[config.mk]
export PLATFORM = ihp-sg13g2
export DESIGN_NAME = hist_acc
export DESIGN_NICKNAME = d
export VERILOG_FILES = /design/src/rtl/hist_acc_pkg.sv /design/src/rtl/hist_acc_dp_ram2.sv /design/src/rtl/hist_acc.sv
export SDC_FILE = /design/constraint.sdc
export NUM_CORES = 1
export LEC_CHECK = 0
export BUFFER_PORTS_ARGS = -buffer_cell sg13g2_buf_2
export CAP_MARGIN = 30
export CORE_UTILIZATION = 40
export CTS_BUF_LIST = sg13g2_buf_4 sg13g2_buf_8 sg13g2_buf_16
export DETAILED_ROUTE_END_ITERATION = 6
export PLACE_DENSITY = 0.62
export SLEW_MARGIN = 20
export SYNTH_ARGS = -nofsm -noshare
export SYNTH_HDL_FRONTEND = slang
export SYNTH_SLANG_ARGS = --single-unit
[constraint.sdc]
create_clock -name clk -period 3.9 [get_ports clk]
set_input_delay 0.195 -clock clk [delete_from_list [all_inputs] [get_ports clk]]
set_output_delay 0.195 -clock clk [all_outputs]
set_load 0.02 [all_outputs]
[src/rtl/hist_acc_pkg.sv]
// hist_acc_pkg: shared definitions for the HOG cell-histogram accumulator.
//   - default geometry (bins, widths, pixels per cell)
//   - FSM state encoding, also exported on the debug state port
package hist_acc_pkg;

    localparam int DEF_NBINS        = 9;
    localparam int DEF_BIN_W        = 4;
    localparam int DEF_MAG_W        = 8;
    localparam int DEF_ACC_W        = 12;
    localparam int DEF_PIX_PER_CELL = 64;

    typedef enum logic [1:0] {
        ST_CLEAR = 2'd0,
        ST_ACC   = 2'd1,
        ST_FLUSH = 2'd2,
        ST_DRAIN = 2'd3
    } state_t;

endpackage

[src/rtl/hist_acc_dp_ram2.sv]
// dp_ram2: simple dual-port RAM, one write port and one read port.
//   clk    : clock
//   we_a   : port a write enable
//   addr_a : port a write address
//   din_a  : port a write data
//   addr_b : port b read address
//   dout_b : port b registered read data (read-first: a same-cycle write to
//            the same address is not visible until the following read)
module dp_ram2 #(
    parameter int DATA_W = 12,
    parameter int ADDR_W = 4
) (
    input  logic              clk,
    input  logic              we_a,
    input  logic [ADDR_W-1:0] addr_a,
    input  logic [DATA_W-1:0] din_a,
    input  logic [ADDR_W-1:0] addr_b,
    output logic [DATA_W-1:0] dout_b
);

    logic [DATA_W-1:0] mem [2**ADDR_W];

    always_ff @(posedge clk) begin
        if (we_a) begin
            mem[addr_a] <= din_a;
        end
        dout_b <= mem[addr_b];
    end

endmodule

[src/rtl/hist_acc.sv]
// hist_acc: per-cell orientation histogram accumulator.
//   Accumulates (bin, magnitude) samples for one cell into a dual-port RAM,
//   then streams the NBINS totals out, clearing each bin as it is consumed.
// Ports:
//   clk, rst_n          : clock, synchronous active-low reset
//   i_valid/o_ready     : input sample handshake; i_bin, i_mag sample fields
//   o_valid/i_ready     : output bin handshake; o_bin, o_hist, o_last fields
//   o_err               : one-cycle pulse, an accepted sample had i_bin >= NBINS
//   state_dbg           : current FSM state
// Handshakes: a transfer happens on a rising clk edge where valid && ready.
//   A producer holding valid keeps its data stable until the transfer; the
//   output side here never drops o_valid or changes o_bin/o_hist while stalled.
module hist_acc
    import hist_acc_pkg::*;
#(
    parameter int NBINS        = DEF_NBINS,
    parameter int BIN_W        = DEF_BIN_W,
    parameter int MAG_W        = DEF_MAG_W,
    parameter int ACC_W        = DEF_ACC_W,
    parameter int PIX_PER_CELL = DEF_PIX_PER_CELL
) (
    input  logic             clk,
    input  logic             rst_n,
    input  logic             i_valid,
    input  logic [BIN_W-1:0] i_bin,
    input  logic [MAG_W-1:0] i_mag,
    output logic             o_ready,
    output logic             o_valid,
    output logic [BIN_W-1:0] o_bin,
    output logic [ACC_W-1:0] o_hist,
    output logic             o_last,
    input  logic             i_ready,
    output logic             o_err,
    output state_t           state_dbg
);

    localparam int               CNT_W     = $clog2(PIX_PER_CELL + 1);
    localparam logic [BIN_W-1:0] LAST_BIN  = BIN_W'(NBINS - 1);
    localparam logic [BIN_W:0]   NBINS_EXT = (BIN_W + 1)'(NBINS);
    localparam logic [CNT_W-1:0] LAST_PIX  = CNT_W'(PIX_PER_CELL - 1);

    state_t state, state_nxt;

    logic [BIN_W-1:0] clr_idx;
    logic [CNT_W-1:0] pix_cnt;

    // Stage 1: accepted sample, RAM read in flight
    logic             s1_valid;
    logic [BIN_W-1:0] s1_bin;
    logic [MAG_W-1:0] s1_mag;
    logic             s1_oor;

    // Previous accumulate write, used to bypass the read-first RAM
    logic             wr_valid;
    logic [BIN_W-1:0] wr_bin;
    logic [ACC_W-1:0] wr_sum;

    logic             out_valid;
    logic [BIN_W-1:0] out_bin;

    logic             we_a;
    logic [BIN_W-1:0] addr_a;
    logic [ACC_W-1:0] din_a;
    logic [BIN_W-1:0] addr_b;
    logic [ACC_W-1:0] dout_b;

    logic             accept;
    logic             cell_done;
    logic             handshake;
    logic             acc_we;
    logic [ACC_W-1:0] base;
    logic [ACC_W:0]   sum_wide;
    logic [ACC_W-1:0] sum;

    assign o_ready   = (state == ST_ACC);
    assign accept    = i_valid && o_ready;
    assign cell_done = accept && (pix_cnt == LAST_PIX);
    assign handshake = out_valid && i_ready;
    assign acc_we    = s1_valid && !s1_oor;

    // A write issued last cycle to the same bin is not yet in dout_b
    assign base     = (wr_valid && (wr_bin == s1_bin)) ? wr_sum : dout_b;
    assign sum_wide = {1'b0, base} + {{(ACC_W + 1 - MAG_W){1'b0}}, s1_mag};
    assign sum      = sum_wide[ACC_W] ? '1 : sum_wide[ACC_W-1:0];

    always_comb begin
        state_nxt = state;
        case (state)
            ST_CLEAR: if (clr_idx == LAST_BIN) state_nxt = ST_ACC;
            ST_ACC:   if (cell_done) state_nxt = ST_FLUSH;
            ST_FLUSH: state_nxt = ST_DRAIN;
            ST_DRAIN: if (handshake && (out_bin == LAST_BIN)) state_nxt = ST_ACC;
            default:  state_nxt = ST_CLEAR;
        endcase
    end

    // Port a: clear pass, drain-side clearing, or accumulate write
    always_comb begin
        we_a   = 1'b0;
        addr_a = s1_bin;
        din_a  = sum;
        if (state == ST_CLEAR) begin
            we_a   = 1'b1;
            addr_a = clr_idx;
            din_a  = '0;
        end else if (handshake) begin
            we_a   = 1'b1;
            addr_a = out_bin;
            din_a  = '0;
        end else if (acc_we) begin
            we_a = 1'b1;
        end
    end

    // Port b: sample bin in ACC; during drain re-read the presented bin while
    // stalled so o_hist holds, or fetch the next bin on a transfer.
    always_comb begin
        case (state)
            ST_FLUSH: addr_b = '0;
            ST_DRAIN: addr_b = handshake ? out_bin + BIN_W'(1) : out_bin;
            default:  addr_b = i_bin;
        endcase
    end

    always_ff @(posedge clk) begin
        if (!rst_n) begin
            state     <= ST_CLEAR;
            clr_idx   <= '0;
            pix_cnt   <= '0;
            s1_valid  <= 1'b0;
            s1_bin    <= '0;
            s1_mag    <= '0;
            s1_oor    <= 1'b0;
            wr_valid  <= 1'b0;
            wr_bin    <= '0;
            wr_sum    <= '0;
            out_valid <= 1'b0;
            out_bin   <= '0;
        end else begin
            state    <= state_nxt;
            clr_idx  <= (state == ST_CLEAR) ? clr_idx + BIN_W'(1) : '0;
            if (accept) begin
                pix_cnt <= cell_done ? '0 : pix_cnt + CNT_W'(1);
            end
            s1_valid <= accept;
            s1_bin   <= i_bin;
            s1_mag   <= i_mag;
            s1_oor   <= ({1'b0, i_bin} >= NBINS_EXT);
            wr_valid <= acc_we && (state != ST_CLEAR);
            wr_bin   <= s1_bin;
            wr_sum   <= sum;
            // First DRAIN cycle only issues the read of bin 0
            if (state == ST_DRAIN) begin
                if (!out_valid) begin
                    out_valid <= 1'b1;
                    out_bin   <= '0;
                end else if (i_ready) begin
                    if (out_bin == LAST_BIN) begin
                        out_valid <= 1'b0;
                        out_bin   <= '0;
                    end else begin
                        out_bin <= out_bin + BIN_W'(1);
                    end
                end
            end
        end
    end

    dp_ram2 #(
        .DATA_W (ACC_W),
        .ADDR_W (BIN_W)
    ) u_ram (
        .clk    (clk),
        .we_a   (we_a),
        .addr_a (addr_a),
        .din_a  (din_a),
        .addr_b (addr_b),
        .dout_b (dout_b)
    );

    assign o_valid   = out_valid;
    assign o_bin     = out_bin;
    assign o_hist    = out_valid ? dout_b : '0;
    assign o_last    = out_valid && (out_bin == LAST_BIN);
    assign o_err     = s1_valid && s1_oor;
    assign state_dbg = state;

endmodule
[ihp-sg13g2_excerpts/config.mk]
# Some lines of ihp-sg13g2/config.mk
# A value set with ?= is a default, which the design's own settings replace.
export DONT_USE_CELLS += \
sg13g2_lgcp_1 \
sg13g2_sighold \
sg13g2_slgcp_1 \
sg13g2_dfrbp_2
export CORE_MARGIN ?= 17.5
export PLACE_DENSITY ?= 0.65
export MIN_ROUTING_LAYER    ?= Metal2
export MAX_ROUTING_LAYER    ?= Metal5
[ihp-sg13g2_excerpts/tech.lef]
# Some lines of ihp-sg13g2/lef/sg13g2_tech.lef
LAYER Metal2
  TYPE ROUTING ;
  DIRECTION VERTICAL ;
  PITCH 0.48 ;
  WIDTH 0.20 ;
END Metal2
LAYER Metal3
  TYPE ROUTING ;
  DIRECTION HORIZONTAL ;
  PITCH 0.42 ;
  WIDTH 0.20 ;
END Metal3
LAYER Metal4
  TYPE ROUTING ;
  DIRECTION VERTICAL ;
  PITCH 0.48 ;
  WIDTH 0.20 ;
END Metal4
LAYER Metal5
  TYPE ROUTING ;
  DIRECTION HORIZONTAL ;
  PITCH 0.42 ;
  WIDTH 0.20 ;
END Metal5
# Some lines of ihp-sg13g2/lef/sg13g2_stdcell.lef
SITE CoreSite
  CLASS CORE ;
  SIZE 0.48 BY 3.78 ;
END CoreSite
[ihp-sg13g2_excerpts/setRC.tcl]
# Some lines of ihp-sg13g2/setRC.tcl
# Resistance in kohm and capacitance in pF, per um of wire. Final timing uses extracted values instead.
set_layer_rc -layer Metal2 -resistance 2.53519E-03 -capacitance 1.69121E-04
set_layer_rc -layer Metal3 -resistance 1.54329E-03 -capacitance 1.82832E-04
set_layer_rc -layer Metal4 -resistance 6.31424E-04 -capacitance 1.66454E-04
set_layer_rc -layer Metal5 -resistance 6.84051E-04 -capacitance 8.57431E-05
set_wire_rc -signal -resistance 2.07259E-03 -capacitance 1.73072E-04
set_wire_rc -clock -resistance 2.48603E-03 -capacitance 1.44812E-04
[ihp-sg13g2_excerpts/cells.lib]
/* Parts of the Liberty data used for synthesis and timing (excerpt, values as in the source).
   Cells: for some kinds of gate, the type with the most total area after synthesis (run 1). Some
   cells of the worst setup path after synthesis (run 1) are included. Delay tables are given for
   some arcs of that path. Where several tables fit an arc's edges, the slowest sets its delay;
   tables that set no delay on this path are left out. Other cells, attributes and tables are
   omitted. */
/* ihp-sg13g2/lib/sg13g2_stdcell_typ_1p20V_25C.lib */
library (sg13g2_stdcell_typ_1p20V_25C) {
  delay_model : table_lookup;
  capacitive_load_unit (1,pf);
  leakage_power_unit : "1pW";
  time_unit : "1ns";
  voltage_unit : "1V";
  input_threshold_pct_fall : 50;
  input_threshold_pct_rise : 50;
  nom_temperature : 25;
  nom_voltage : 1.2;
  output_threshold_pct_fall : 50;
  output_threshold_pct_rise : 50;
  slew_lower_threshold_pct_fall : 20;
  slew_lower_threshold_pct_rise : 20;
  slew_upper_threshold_pct_fall : 80;
  slew_upper_threshold_pct_rise : 80;
  operating_conditions (sg13g2_stdcell_typ_1p20V_25C) {
    process : 1;
    temperature : 25;
    voltage : 1.2;
  }
  lu_table_template (TIMING_DELAY_7x7ds1) {
    variable_1 : input_net_transition;
    variable_2 : total_output_net_capacitance;
  }
  cell (sg13g2_buf_1) {
    area : 7.2576;
    cell_leakage_power : 110.317;
    pin (X) {
      direction : "output";
      function : "A";
    }
    pin (A) {
      direction : "input";
      capacitance : 0.00226339;
    }
  }
  cell (sg13g2_buf_2) {
    area : 9.072;
    pin (X) {
      direction : "output";
      function : "A";
      timing () {
        related_pin : "A";
        timing_sense : positive_unate;
        timing_type : combinational;
        cell_rise (TIMING_DELAY_7x7ds1) {
          index_1 ("0.0186, 0.0966, 0.174, 0.3294, 0.6408, 1.263, 2.5074");
          index_2 ("0.001, 0.0468, 0.078, 0.1296, 0.216, 0.36, 0.6");
          values ( \
            "0.0560683, 0.126202, 0.169967, 0.241918, 0.362315, 0.562233, 0.895548", \
            "0.0935084, 0.164723, 0.20844, 0.280341, 0.400506, 0.601202, 0.934418", \
            "0.117733, 0.190429, 0.234213, 0.306203, 0.42641, 0.626761, 0.960431", \
            "0.152792, 0.229717, 0.272788, 0.344359, 0.46425, 0.664215, 0.997503", \
            "0.200937, 0.287749, 0.330368, 0.401223, 0.520785, 0.719891, 1.05289", \
            "0.26609, 0.368462, 0.411913, 0.48229, 0.601108, 0.800279, 1.13212", \
            "0.354724, 0.48041, 0.528316, 0.600564, 0.719995, 0.917843, 1.24889" \
          );
        }
      }
    }
    pin (A) {
      direction : "input";
      capacitance : 0.00261926;
    }
  }
  cell (sg13g2_dfrbpq_1) {
    area : 48.9888;
    cell_leakage_power : 510.516;
    pin (Q) {
      direction : "output";
      function : "IQ";
    }
    pin (CLK) {
      direction : "input";
      capacitance : 0.00276968;
    }
    pin (D) {
      direction : "input";
      capacitance : 0.00141962;
    }
    pin (RESET_B) {
      direction : "input";
      capacitance : 0.00508666;
    }
    ff (IQ,IQN) {
      clear : "RESET_B'";
      clocked_on : "CLK";
      next_state : "D";
    }
  }
  cell (sg13g2_mux4_1) {
    area : 38.1024;
    cell_leakage_power : 464.975;
    pin (X) {
      direction : "output";
      function : "(A0*(!S0*!S1))+(A1*(S0*!S1))+(A2*(!S0*S1))+(A3*(S0*S1))";
      timing () {
        related_pin : "S0";
        timing_sense : negative_unate;
        timing_type : combinational;
        when : "(A2 * !A3 * S1)";
        cell_fall (TIMING_DELAY_7x7ds1) {
          index_1 ("0.0186, 0.0966, 0.174, 0.3294, 0.6408, 1.263, 2.5074");
          index_2 ("0.001, 0.0234, 0.039, 0.0648, 0.108, 0.18, 0.3");
          values ( \
            "0.194835, 0.275779, 0.316005, 0.376246, 0.473544, 0.633285, 0.898353", \
            "0.234428, 0.315231, 0.355565, 0.416041, 0.513167, 0.672991, 0.938279", \
            "0.259685, 0.3404, 0.380296, 0.440952, 0.538142, 0.697789, 0.963171", \
            "0.296848, 0.377372, 0.417106, 0.477745, 0.574825, 0.734406, 0.999884", \
            "0.352369, 0.433161, 0.472763, 0.533236, 0.630368, 0.789764, 1.05485", \
            "0.432988, 0.514317, 0.554269, 0.61458, 0.711835, 0.871289, 1.13639", \
            "0.545097, 0.628162, 0.66899, 0.729649, 0.827378, 0.987331, 1.25271" \
          );
        }
      }
    }
    pin (A0) {
      direction : "input";
      capacitance : 0.0027824;
    }
    pin (A1) {
      direction : "input";
      capacitance : 0.00275974;
    }
    pin (A2) {
      direction : "input";
      capacitance : 0.00278105;
    }
    pin (A3) {
      direction : "input";
      capacitance : 0.00284281;
    }
    pin (S0) {
      direction : "input";
      capacitance : 0.00824878;
    }
    pin (S1) {
      direction : "input";
      capacitance : 0.00501805;
    }
  }
  cell (sg13g2_nand2_1) {
    area : 7.2576;
    cell_leakage_power : 81.2456;
    pin (Y) {
      direction : "output";
      function : "!(A*B)";
    }
    pin (A) {
      direction : "input";
      capacitance : 0.00288593;
    }
    pin (B) {
      direction : "input";
      capacitance : 0.00297812;
    }
  }
  cell (sg13g2_o21ai_1) {
    area : 9.072;
    cell_leakage_power : 126.64;
    pin (Y) {
      direction : "output";
      function : "!((A1+A2)*B1)";
    }
    pin (A1) {
      direction : "input";
      capacitance : 0.00337155;
    }
    pin (A2) {
      direction : "input";
      capacitance : 0.0033406;
    }
    pin (B1) {
      direction : "input";
      capacitance : 0.00320963;
    }
  }
}
## The excerpt's cells in the synthesized netlist (run 1)

Instances and area:

| cell type | number | total area (sq um) |
|---|---|---|
| dfrbpq_1 | 253 | 12394.2 |
| mux4_1 | 60 | 2286.1 |
| o21ai_1 | 126 | 1143.1 |
| nand2_1 | 145 | 1052.4 |
| buf_1 | 68 | 493.5 |
| buf_2 | 9 | 81.6 |
| other types (31) | 411 | 5217.9 |
| all cells | 1072 | 22668.8 |

## Cell delays on the worst setup path before layout (run 1)

No wires, ideal clock.

| start of the path | value |
|---|---|
| kind | register -> register |
| clock arrival at the launching flip-flop | 0.0000 ns |

Arc by arc:

| cell type | arc | edge in and out | input slew (ns) | fanout | load (pF) | cell delay (ns) | output arrival (ns) |
|---|---|---|---|---|---|---|---|
| dfrbpq_1 | CLK->Q | rise->rise | 0.0000 | 4 | 0.0278 | 0.2246 | 0.2246 |
| and2_1 | A->X | rise->rise | 0.1206 | 1 | 0.0023 | 0.1091 | 0.3336 |
| buf_1 | A->X | rise->rise | 0.0272 | 9 | 0.0281 | 0.1322 | 0.4659 |
| nand3_1 | C->Y | rise->fall | 0.1227 | 1 | 0.0050 | 0.1147 | 0.5806 |
| xor2_1 | B->X | fall->fall | 0.0864 | 1 | 0.0032 | 0.1141 | 0.6947 |
| o21ai_1 | A2->Y | fall->rise | 0.0516 | 1 | 0.0023 | 0.0802 | 0.7749 |
| buf_1 | A->X | rise->rise | 0.0655 | 3 | 0.0072 | 0.0881 | 0.8630 |
| buf_2 | A->X | rise->rise | 0.0411 | 10 | 0.0832 | 0.1884 | 1.0514 |
| buf_1 | A->X | rise->rise | 0.1777 | 10 | 0.0983 | 0.3802 | 1.4316 |
| mux4_1 | S0->X | rise->fall | 0.4062 | 1 | 0.0027 | 0.3167 | 1.7483 |
| mux4_1 | A1->X | fall->fall | 0.0457 | 1 | 0.0014 | 0.1739 | 1.9222 |

| end of the path | value |
|---|---|
| data arrival time | 1.9222 ns |
| data required time | 3.7744 ns |
| slack | 1.8521 ns |

==> run_results.csv, run 1 <==
group,metric,value,unit
cells_and_area,antenna_cells,0,
global_routing,grt_pass1_vias,8666,
floorplan,rows,62,
global_routing,grt_max_degree,9,
timing,drv_fanout,0,
critical_path,crit_fanout,8,
clock_network,cts_sinks,253,
critical_path,start_kind,"register",
critical_path,r2r_start,"s1_bin[3]",
route,drt-wirelength-per-cell,28.1,um
pwr,p_int,0.00544,W
pwr,p_seq_share,57.5,%
clock_network,clk_pin_slew,0.03,ns
floorplan,tapCellCount,0,
clock_network,cts_hold_buf,0,
placement,port_buffers,37,
flow_run,maxCapViolCount,0,
logic_synthesis,ys_seq_area_share,54.7,%
critical_path,worstPathRequired,4.07,ns
critical_path,cp.arrival,3.08,ns
route,num_vias,8284,
logic_synthesis,yosysWarnings,1,
route,drtIter0Drc,312,
critical_path,r2r-end,"u_ram.mem[4][4]",
route,ant_nets,0,
route,drt-pass1-iter-count,5,
clock_network,post_cts_resize_count,0,
clock_network,numCtsBuffers,41,
critical_path,r2r_cells,13,
floorplan,start_util,40.7,%
timing,hold_viol_final,0,
pwr,p_sw_share,17.9,%
timing,clock-skew-final,0.0125,ns
global_routing,grt_pass1_wl,59700,um
hold_path,min-delay-start,"i_mag[6]",
timing,setup_violations,0,
logic_synthesis,synthTopCellsByCount,"dfrbpq_1 (253), nand2_1 (145), o21ai_1 (126)",
hold_path,hold_path_depth,2,
global_routing,grt_antenna_before_repair,0,
logic_synthesis,synth_most_common_cell,"dfrbpq_1",
clock_network,cts_tree,"built",
logic_synthesis,yosys_most_used_dff,"dfrbpq_1",
cells_and_area,synthToLayoutAreaGrowth,14.8,%
placement,place.gp.congestion,0.436,
clock_network,cts_setup_buffers,0,
pwr,p_sw,0.00119,W
timing,period_share,74.6,%
pwr,p_clk_share,32.0,%
global_routing,overflow,0,
logic_synthesis,yosys_register_bits,253,
hold_path,hold_end,"s1_mag[6]",
floorplan,die-width,273,um
logic_synthesis,netlist_area,0.0227,mm^2
pwr,vdd_ir_drop_max,4.69,mV
logic_synthesis,ys_types,37,
timing,tightest_slew,0.762,ns
placement,placed_cell_area,0.0243,mm^2
logic_synthesis,syn_inst,1072,
clock_network,cts_root_buf,"buf_8",
pwr,combinationalPowerShare,10.5,%
cells_and_area,final.fill_count,3148,
timing,max_clock_freq,344,MHz
route,drt-total-wl,38800,um
timing,rsz0062_at_grt,"false",
status,status,"completed",
route,via_per_inst,6.00,
cells_and_area,drive_gt1_share,7.89,%
logic_synthesis,netlist_top_cells_area,"dfrbpq_1 (55%), mux4_1 (10%), mux2_1 (7.0%), o21ai_1 (5.0%), nand2_1 (4.6%)",
critical_path,crit_type,"register to register",
placement,dp_hpwl,30400,um
timing,drv_slew,0,
clock_network,h-tree-depth,3,
logic_synthesis,yosys.area.top_type,"dfrbpq_1",
clock_network,clock_latency,0.30,ns
critical_path,r2r_slack,0.99,ns
floorplan,die_height,273,um
timing,min_period,2.91,ns
timing,setup_tns,0,ns
floorplan,die_area,0.0746,mm^2
timing,maxSlewHeadroom,69.6,%
route,drc_errors,0,
hold_path,hp-class,"primary input to register",
critical_path,cp-end-kind,"register",
cells_and_area,postLayoutCellArea,0.0260,mm^2
floorplan,core-area,0.0557,mm^2
logic_synthesis,avgSynthCellArea,21.1,um^2
timing,hold_ws,0.0524,ns
global_routing,grt_usage,6.84,%
pwr,power_leakage,2000,nW
critical_path,startpoint,"s1_bin[3]",
pwr,powerDensity,255,mW/mm^2
logic_synthesis,synth_top_area_share,54.7,%
pwr,total_power,0.00663,W
floorplan,pin_count,38,
cells_and_area,fin_nets,1398,
clock_network,cts.path.max_buffers,3,
-- layer usage --
layer	vias to the layer above	track usage [%]	wire length, um
Metal1	4388	-	-
Metal2	3775	16.7	20800
Metal3	119	11.1	17300
Metal4	2	0.0403	688
Metal5	-	0	4
-- worst max path at each step --
stage,endpoint,slack (ns),depth (start not counted)
after global routing,u_ram.mem[1][4],0.74,13
after floorplan,u_ram.dout_b[10],1.85,10
after global placement,u_ram.mem[9][2],1.15,13
after detailed placement,u_ram.mem[1][2],1.06,13
final,u_ram.mem[4][4],0.99,13
after CTS,u_ram.mem[1][2],1.03,13
-- cells in the final DEF (no fill, tap or decap), types with 24 or more instances in the layout --
cell type	count
nand3_1	25
a21oi_1	24
mux4_1	60
dfrbpq_1	253
buf_2	42
tiehi	253
mux2_1	87
nand2_1	145
nor2_1	41
and2_1	52
buf_1	76
buf_16	32
o21ai_1	126
-- metrics by stage --
| step | util (%) | instances | setup slack [ns] |
|---|---|---|---|
| detailed placement | 43.7 | 1339 | 1.06 |
| CTS | 46.7 | 1381 | 1.03 |
| floorplan | - | 1324 | 1.85 |
| finish | 46.7 | 1381 | 0.990 |
| global route | 46.7 | 1381 | 0.741 |
| global placement | 43.7 | 1339 | 1.15 |
-- final cells by class --
cell class / instances / area [um^2] / area share [%]
clock buffers: 42 / 1690 / 6.48
inverters: 9 / 49.0 / 0.188
multi-input cells: 705 / 9110 / 35.0
flip-flops and latches: 253 / 12400 / 47.6
tie cells: 253 / 1840 / 7.06
repair buffers: 119 / 947 / 3.64
-- cells by family (layout without fill, tap and decap cells) --
family                 after synthesis  after routing  synth area share (%)
AO/OA/AOI/OAI                      178            178                  7.61
flip-flops                         253            253                  54.7
buffers and inverters              113            170                  5.10
multiplexers                       162            162                  18.4
AND/OR/NAND/NOR                    334            334                  12.2
other                                1            253                0.0320
XOR/XNOR                            31             31                  1.98
-- flip-flops by register name, indices dropped and copies added (netlist names) --
signal,count
o_bin,4
s1_mag,8
s1_oor,1
wr_valid,1
wr_sum,12
clr_idx,4
s1_valid,1
pix_cnt,7
u_ram.mem,192
u_ram.dout_b,12
o_valid,1
wr_bin,4
state_dbg,2
s1_bin,4
-- critical path, stage by stage, from the launching register on --
cell and delay (ns):
dfrbpq_1 0.21, xnor2_1 0.11, and3_1 0.25, a21oi_1 0.10, a221oi_1 0.40, a221oi_1 0.26, o21ai_1 0.27, nand3_1 0.16
a21o_1 0.21, buf_1 0.18, a21oi_2 0.13, buf_1 0.16, buf_1 0.19, mux2_2 0.15
-- power groups by stage --
stage	combinational [W]	clock (W)	sequential (W)
floorplan	0.000580	0	0.00381
global placement	0.000688	0	0.00384
detailed placement	0.000693	0	0.00384
CTS	0.000696	0.00214	0.00381
global route	0.000762	0.00223	0.00383
finish	0.000697	0.00212	0.00381
(Power assumes the default switching activity.)
==> run 2, diff against run 1 <==
--- a/config.mk
+++ b/config.mk
@@ -5,6 +5,7 @@
 export SDC_FILE = /design/constraint.sdc
 export NUM_CORES = 1
 export LEC_CHECK = 0
+export ABC_AREA = 1
 export BUFFER_PORTS_ARGS = -buffer_cell sg13g2_buf_2
 export CAP_MARGIN = 30
 export CORE_UTILIZATION = 40
==> constraint.sdc (replaced) <==
create_clock -name clk -period 3 [get_ports clk]
set_input_delay 0.15 -clock clk [delete_from_list [all_inputs] [get_ports clk]]
set_output_delay 0.15 -clock clk [all_outputs]
set_load 0.02 [all_outputs]
==> run 2 against run 1 <==
  * Clock skew fell by 0.0034 ns
  * First-iteration DRC count rose by 45%
  * Combinational power increased to 2.8 times the previous value
  * Via count rose by 26%
  * Setup slack lost 0.54 ns
  * Largest cell class unchanged
==> run_results.csv, run 2 <==
group,metric,value,unit
status,status,"completed",
pwr,vdd_ir_drop_max,5.11,mV
clock_network,post_cts_resize_count,0,
timing,max_clock_freq,393,MHz
logic_synthesis,avgSynthCellArea,15.0,um^2
route,drc_errors,0,
global_routing,overflow,0,
cells_and_area,final_cells,1923,
clock_network,cts.path.max_buffers,3,
critical_path,cp.arrival,2.70,ns
clock_network,clock_latency,0.30,ns
critical_path,cpMostUsedCell,"nand2_2",
floorplan,die_area,0.0750,mm^2
route,drt-total-wl,44800,um
clock_network,cts_root_buf,"buf_8",
route,via_per_inst,5.44,
floorplan,die_height,274,um
logic_synthesis,synth_most_common_cell,"dfrbpq_1",
timing,maxSlewHeadroom,71.8,%
cells_and_area,top_regs,"u_ram.mem x192, u_ram.dout_b x12, wr_sum x12",
timing,drv_slew,0,
clock_network,clk_pin_slew,0.03,ns
pwr,power_leakage,1930,nW
critical_path,crit_type,"register to register",
logic_synthesis,yosys.area.top_type,"dfrbpq_1",
critical_path,cp.depth,22,
timing,rsz0062_at_grt,"false",
timing,period_share,84.9,%
flow_run,maxCapViolCount,0,
timing,drv_fanout,0,
timing,hold_viol_final,0,
critical_path,r2r_start,"s1_bin[0]",
placement,place.gp.congestion,0.482,
critical_path,slowest_delay,0.21,ns
timing,clock-skew-final,0.00911,ns
route,drtIter0Drc,451,
hold_path,hp-class,"primary input to register",
critical_path,cp_num_buf_inv,6,
logic_synthesis,ys_types,28,
placement,post-place-ws,0.293,ns
timing,fin_ws,0.453,ns
clock_network,h-tree-depth,3,
global_routing,grt_pass1_wl,69600,um
logic_synthesis,yosys_most_used_dff,"dfrbpq_1",
floorplan,core-area,0.0559,mm^2
route,ant_nets,0,
logic_synthesis,yosys_register_bits,253,
clock_network,numCtsBuffers,41,
floorplan,tapCellCount,0,
cells_and_area,top_register,"u_ram.mem",
critical_path,setup.worst_path.end,"u_ram.mem[13][2]",
cells_and_area,synthToLayoutAreaGrowth,19.0,%
critical_path,cpMaxStageDelayCell,"dfrbpq_1",
critical_path,r2r_slack,0.45,ns
cells_and_area,fin_nets,1940,
cells_and_area,largest_reg_flops,192,
timing,setup_tns,0,ns
cells_and_area,fin_util,48.6,%
clock_network,cts_tree,"built",
floorplan,rows,62,
critical_path,crit_fanout,8,
cells_and_area,drive_gt1_share,6.76,%
cells_and_area,antenna_cells,0,
critical_path,r2r_cells,22,
logic_synthesis,netlist_top_cells_area,"dfrbpq_1 (54%), a21oi_1 (8.9%), nand2_1 (7.0%), nor2_1 (5.9%), nand3_1 (5.1%)",
pwr,powerDensity,411,mW/mm^2
critical_path,cp-end-kind,"register",
placement,place_inst,1869,
placement,port_buffers,37,
floorplan,pin_count,38,
logic_synthesis,synth_top_area_share,54.3,%
global_routing,grt_max_degree,9,
route,drt-wirelength-per-cell,23.3,um
route,num_vias,10500,
critical_path,r2r-end,"u_ram.mem[13][2]",
global_routing,grt_pass1_vias,10500,
timing,min_period,2.55,ns
critical_path,start_kind,"register",
floorplan,start_util,40.8,%
placement,dp_hpwl,34200,um
global_routing,grt_antenna_before_repair,0,
logic_synthesis,netlist_area,0.0228,mm^2
hold_path,hold_path_depth,3,
critical_path,startpoint,"s1_bin[0]",
cells_and_area,final_cell_mix,"dfrbpq_1 (253), tiehi (253), a21oi_1 (223)",
global_routing,grt_usage,7.72,%
logic_synthesis,synthTopCellsByCount,"dfrbpq_1 (253), a21oi_1 (223), nand2_1 (221)",
route,drt-pass1-iter-count,5,
timing,tightest_slew,0.706,ns
critical_path,crit_chain,"inv_2, nand2_1, nand3_1, nor2b_2, nand2_2, buf_1, buf_1, o21ai_1, xnor2_1, nand2_2, nand2_2, nand3_1, nand2_2, nand2_2, nand2_2, nand3_1, buf_1, buf_1, nand2_1, nand2_2, buf_1, a21oi_1",
critical_path,cpLargestDelayFamily,"simple AND/OR/NAND/NOR gates",
logic_synthesis,yosysWarnings,1,
logic_synthesis,ys_seq_area_share,54.3,%
timing,setup_violations,0,
critical_path,worstPathRequired,3.16,ns
clock_network,cts_sinks,253,
logic_synthesis,syn_inst,1524,
floorplan,die-width,274,um
cells_and_area,final.fill_count,3288,
## run 2: area by class of cell
cell class	instances	area (um^2)	area share (%)
clock buffer	42	1690	6.21
inverter	163	891	3.28
multi-input combinational	1004	8660	31.9
sequential	253	12400	45.6
tie	253	1840	6.76
timing repair buffer	208	1690	6.24
## run 2: where the power goes
part / total (W) / switching (W) / internal (W)
clock network: 0.00277 / 0.000981 / 0.00179
registers: 0.00643 / 0.000353 / 0.00608
logic: 0.00194 / 0.00121 / 0.000730
## run 2: worst min-delay path, stage by stage
cell and delay (ns):
buf_2 0.08, nand2_1 0.04, inv_1 0.03
## run 2: worst min path at each step
stage	from	slack (ns)	end
after global placement	pix_cnt[6]	0.27	pix_cnt[6]
after floorplan	i_bin[0]	0.23	s1_bin[0]
after detailed placement	pix_cnt[6]	0.27	pix_cnt[6]
after global routing	i_bin[1]	0.007	s1_bin[1]
after CTS	i_bin[1]	0.003	s1_bin[1]
final	i_bin[1]	0.03	s1_bin[1]
## run 2: per-layer routing
metal	global-route usage (%)	vias up	wire, um
Metal5	0	-	0
Metal2	18.3	4631	23100
Metal1	-	5674	-
Metal4	0	0	886
Metal3	13.0	163	20900
## run 2: through the flow
stage	area [um^2]	hold WS (ns)	power (W)
finish	27200	0.0349	0.0112
floorplan	24700	0.229	0.00778
detailed placement	25300	0.268	0.00840
global placement	25300	0.268	0.00833
CTS	27100	0.00349	0.0112
global route	27200	0.00741	0.0117
## run 2: cell families (layout without fill, tap and decap cells)
kind of cell / count (synthesis) / count (layout) / synth area share, %
AND/OR/NAND/NOR: 641 / 641 / 22.5
XOR/XNOR: 13 / 13 / 0.827
other: 1 / 253 / 0.0318
multiplexers: 3 / 3 / 0.238
buffers and inverters: 266 / 413 / 7.73
AO/OA/AOI/OAI: 347 / 347 / 14.4
flip-flops: 253 / 253 / 54.3
## run 2: repair_timing
action,4_1_cts,5_1_grt
endpoints found under the setup margin,0,9
hold buffers,8,0
setup buffers,0,4
hold endpoints to repair,8,0
==> run 3, diff against run 2 <==
--- a/config.mk
+++ b/config.mk
@@ -5,7 +5,7 @@
 export SDC_FILE = /design/constraint.sdc
 export NUM_CORES = 1
 export LEC_CHECK = 0
-export ABC_AREA = 1
+export ABC_AREA = 0
 export BUFFER_PORTS_ARGS = -buffer_cell sg13g2_buf_2
 export CAP_MARGIN = 30
 export CORE_UTILIZATION = 40
==> constraint.sdc (replaced) <==
create_clock -name clk -period 2.4 [get_ports clk]
set_input_delay 0.12 -clock clk [delete_from_list [all_inputs] [get_ports clk]]
set_output_delay 0.12 -clock clk [all_outputs]
set_load 0.02 [all_outputs]
==> run 3 against run 2 <==
  * Clock skew increased by 0.0044 ns
  * Power fell by 2.1%
  * Largest power group unchanged
  * Combinational power shrank 36%
  * Cell count down 25%
  * Highest routed layer unchanged
==> run_results.csv, run 3 (synthesis gave the netlist of run 1 again) <==
group,metric,value,unit
status,status,"completed",
floorplan,die_height,273,um
cells_and_area,fin_nets,1458,
timing,setup_violations,0,
critical_path,r2r_cells,13,
floorplan,pin_count,38,
pwr,p_clk_share,31.8,%
route,ant_nets,0,
timing,hold_ws,0.0312,ns
pwr,powerDensity,406,mW/mm^2
critical_path,crit_type,"register to register",
pwr,p_seq_share,56.8,%
route,via_per_inst,5.89,
timing,drv_fanout,0,
pwr,p_sw_share,18.2,%
timing,maxSlewHeadroom,82.8,%
placement,placed_cell_area,0.0248,mm^2
cells_and_area,largest_reg_flops,192,
clock_network,numCtsBuffers,41,
pwr,combinationalPowerShare,11.4,%
critical_path,start_kind,"register",
timing,hold_viol_final,0,
placement,place.gp.congestion,0.436,
flow_run,maxCapViolCount,0,
pwr,power_leakage,1960,nW
floorplan,core-area,0.0557,mm^2
floorplan,start_util,40.7,%
placement,port_buffers,37,
clock_network,cts_tree,"built",
global_routing,grt_max_degree,9,
timing,clock-skew-final,0.0136,ns
critical_path,worstPathRequired,2.57,ns
clock_network,clock_latency,0.29,ns
route,metal4WireLength,443,um
floorplan,tapCellCount,0,
global_routing,grt_pass1_wl,63200,um
route,wl_metal2,22500,um
timing,setup_tns,0,ns
route,drt-wirelength-per-cell,28.8,um
cells_and_area,synthToLayoutAreaGrowth,18.6,%
cells_and_area,top_regs,"u_ram.mem x192, u_ram.dout_b x12, wr_sum x12",
timing,period_share,96.0,%
pwr,p_sw,0.00199,W
clock_network,cts.path.max_buffers,3,
global_routing,grt_usage,7.29,%
critical_path,cp.arrival,2.47,ns
global_routing,grt_pass1_vias,8882,
floorplan,die-width,273,um
cells_and_area,antenna_cells,0,
critical_path,crit_fanout,7,
timing,tightest_slew,0.432,ns
cells_and_area,drive_gt1_share,10.8,%
clock_network,h-tree-depth,3,
clock_network,cts_sinks,253,
placement,dp_hpwl,31700,um
pwr,vdd_ir_drop_max,6.15,mV
hold_path,hold_path_depth,2,
clock_network,clk_pin_slew,0.02,ns
clock_network,cts_root_buf,"buf_8",
pwr,p_int,0.00892,W
cells_and_area,postLayoutCellArea,0.0269,mm^2
route,num_vias,8493,
global_routing,overflow,0,
cells_and_area,final_cell_mix,"dfrbpq_1 (253), tiehi (253), nand2_1 (144)",
timing,min_period,2.30,ns
route,drtIter0Drc,405,
global_routing,grt_antenna_before_repair,0,
floorplan,rows,62,
timing,max_clock_freq,434,MHz
route,drt-total-wl,41400,um
route,drt-pass1-iter-count,4,
cells_and_area,final.fill_count,3104,
route,drc_errors,0,
hold_path,hp-class,"primary input to register",
route,wl_metal3,18500,um
timing,drv_slew,0,
critical_path,cp-end-kind,"register",
cells_and_area,top_register,"u_ram.mem",
floorplan,die_area,0.0746,mm^2
pwr,total_power,0.0109,W
==> run 3: layout make-up <==
class	instances	area, um^2	area share, %
clock buffer	42	1690	6.27
sequential	253	12400	46.1
tie	253	1840	6.83
multi-input combinational	705	9150	34.0
timing repair buffer	179	1770	6.60
inverter	9	49.0	0.182
==> run 3: final timing paths <==
path                    from         endpoint  slack, ns
setup / recovery   s1_bin[0]  u_ram.mem[7][2]        0.1
hold / removal      i_bin[2]        s1_bin[2]       0.03
setup reg to reg   s1_bin[0]  u_ram.mem[7][2]        0.1
hold reg to reg   pix_cnt[6]       pix_cnt[6]       0.28
==> run 3: critical path: stages (launching register included) <==
cell	delay [ns]
dfrbpq_1	0.21
xnor2_1	0.11
and3_1	0.19
buf_2	0.13
a21oi_1	0.09
a221oi_1	0.18
a221oi_1	0.12
o21ai_1	0.24
nand3_1	0.15
a21o_2	0.21
buf_1	0.13
a21oi_2	0.14
buf_1	0.14
mux2_1	0.12
==> run 3: stage by stage <==
step | cells | util, % | worst slack [ns]
after global placement | 1366 | 44.5 | 0.0661
after global routing | 1441 | 48.3 | -0.0421
after CTS | 1422 | 47.9 | 0.0285
after detailed placement | 1366 | 44.5 | 0.0332
after floorplan | 1324 | - | 0.352
final | 1441 | 48.3 | 0.0956
==> run 3: what timing repair did <==
| item | in CTS | in global routing |
|---|---|---|
| hold endpoints to repair | 11 | 0 |
| setup buffers | 3 | 19 |
| endpoints found under the setup margin | 1 | 165 |
| gates resized for setup | 0 | 14 |
| hold buffers | 11 | 0 |
| pin swaps | 0 | 8 |
==> run 3: power by group through the flow <==
stage | combinational, W | clock (W) | sequential (W)
after detailed placement | 0.00121 | 0 | 0.00625
after global placement | 0.00120 | 0 | 0.00624
after global routing | 0.00135 | 0.00365 | 0.00622
final | 0.00125 | 0.00347 | 0.00620
after floorplan | 0.000943 | 0 | 0.00619
after CTS | 0.00123 | 0.00350 | 0.00620
==> run 3: metal layers <==
metal	share of wire (%)	vias to the layer above	track usage, %
Metal1	-	4504	-
Metal2	54	3894	17.9
Metal3	45	95	11.8
Metal4	1.1	0	0
Metal5	0	-	0
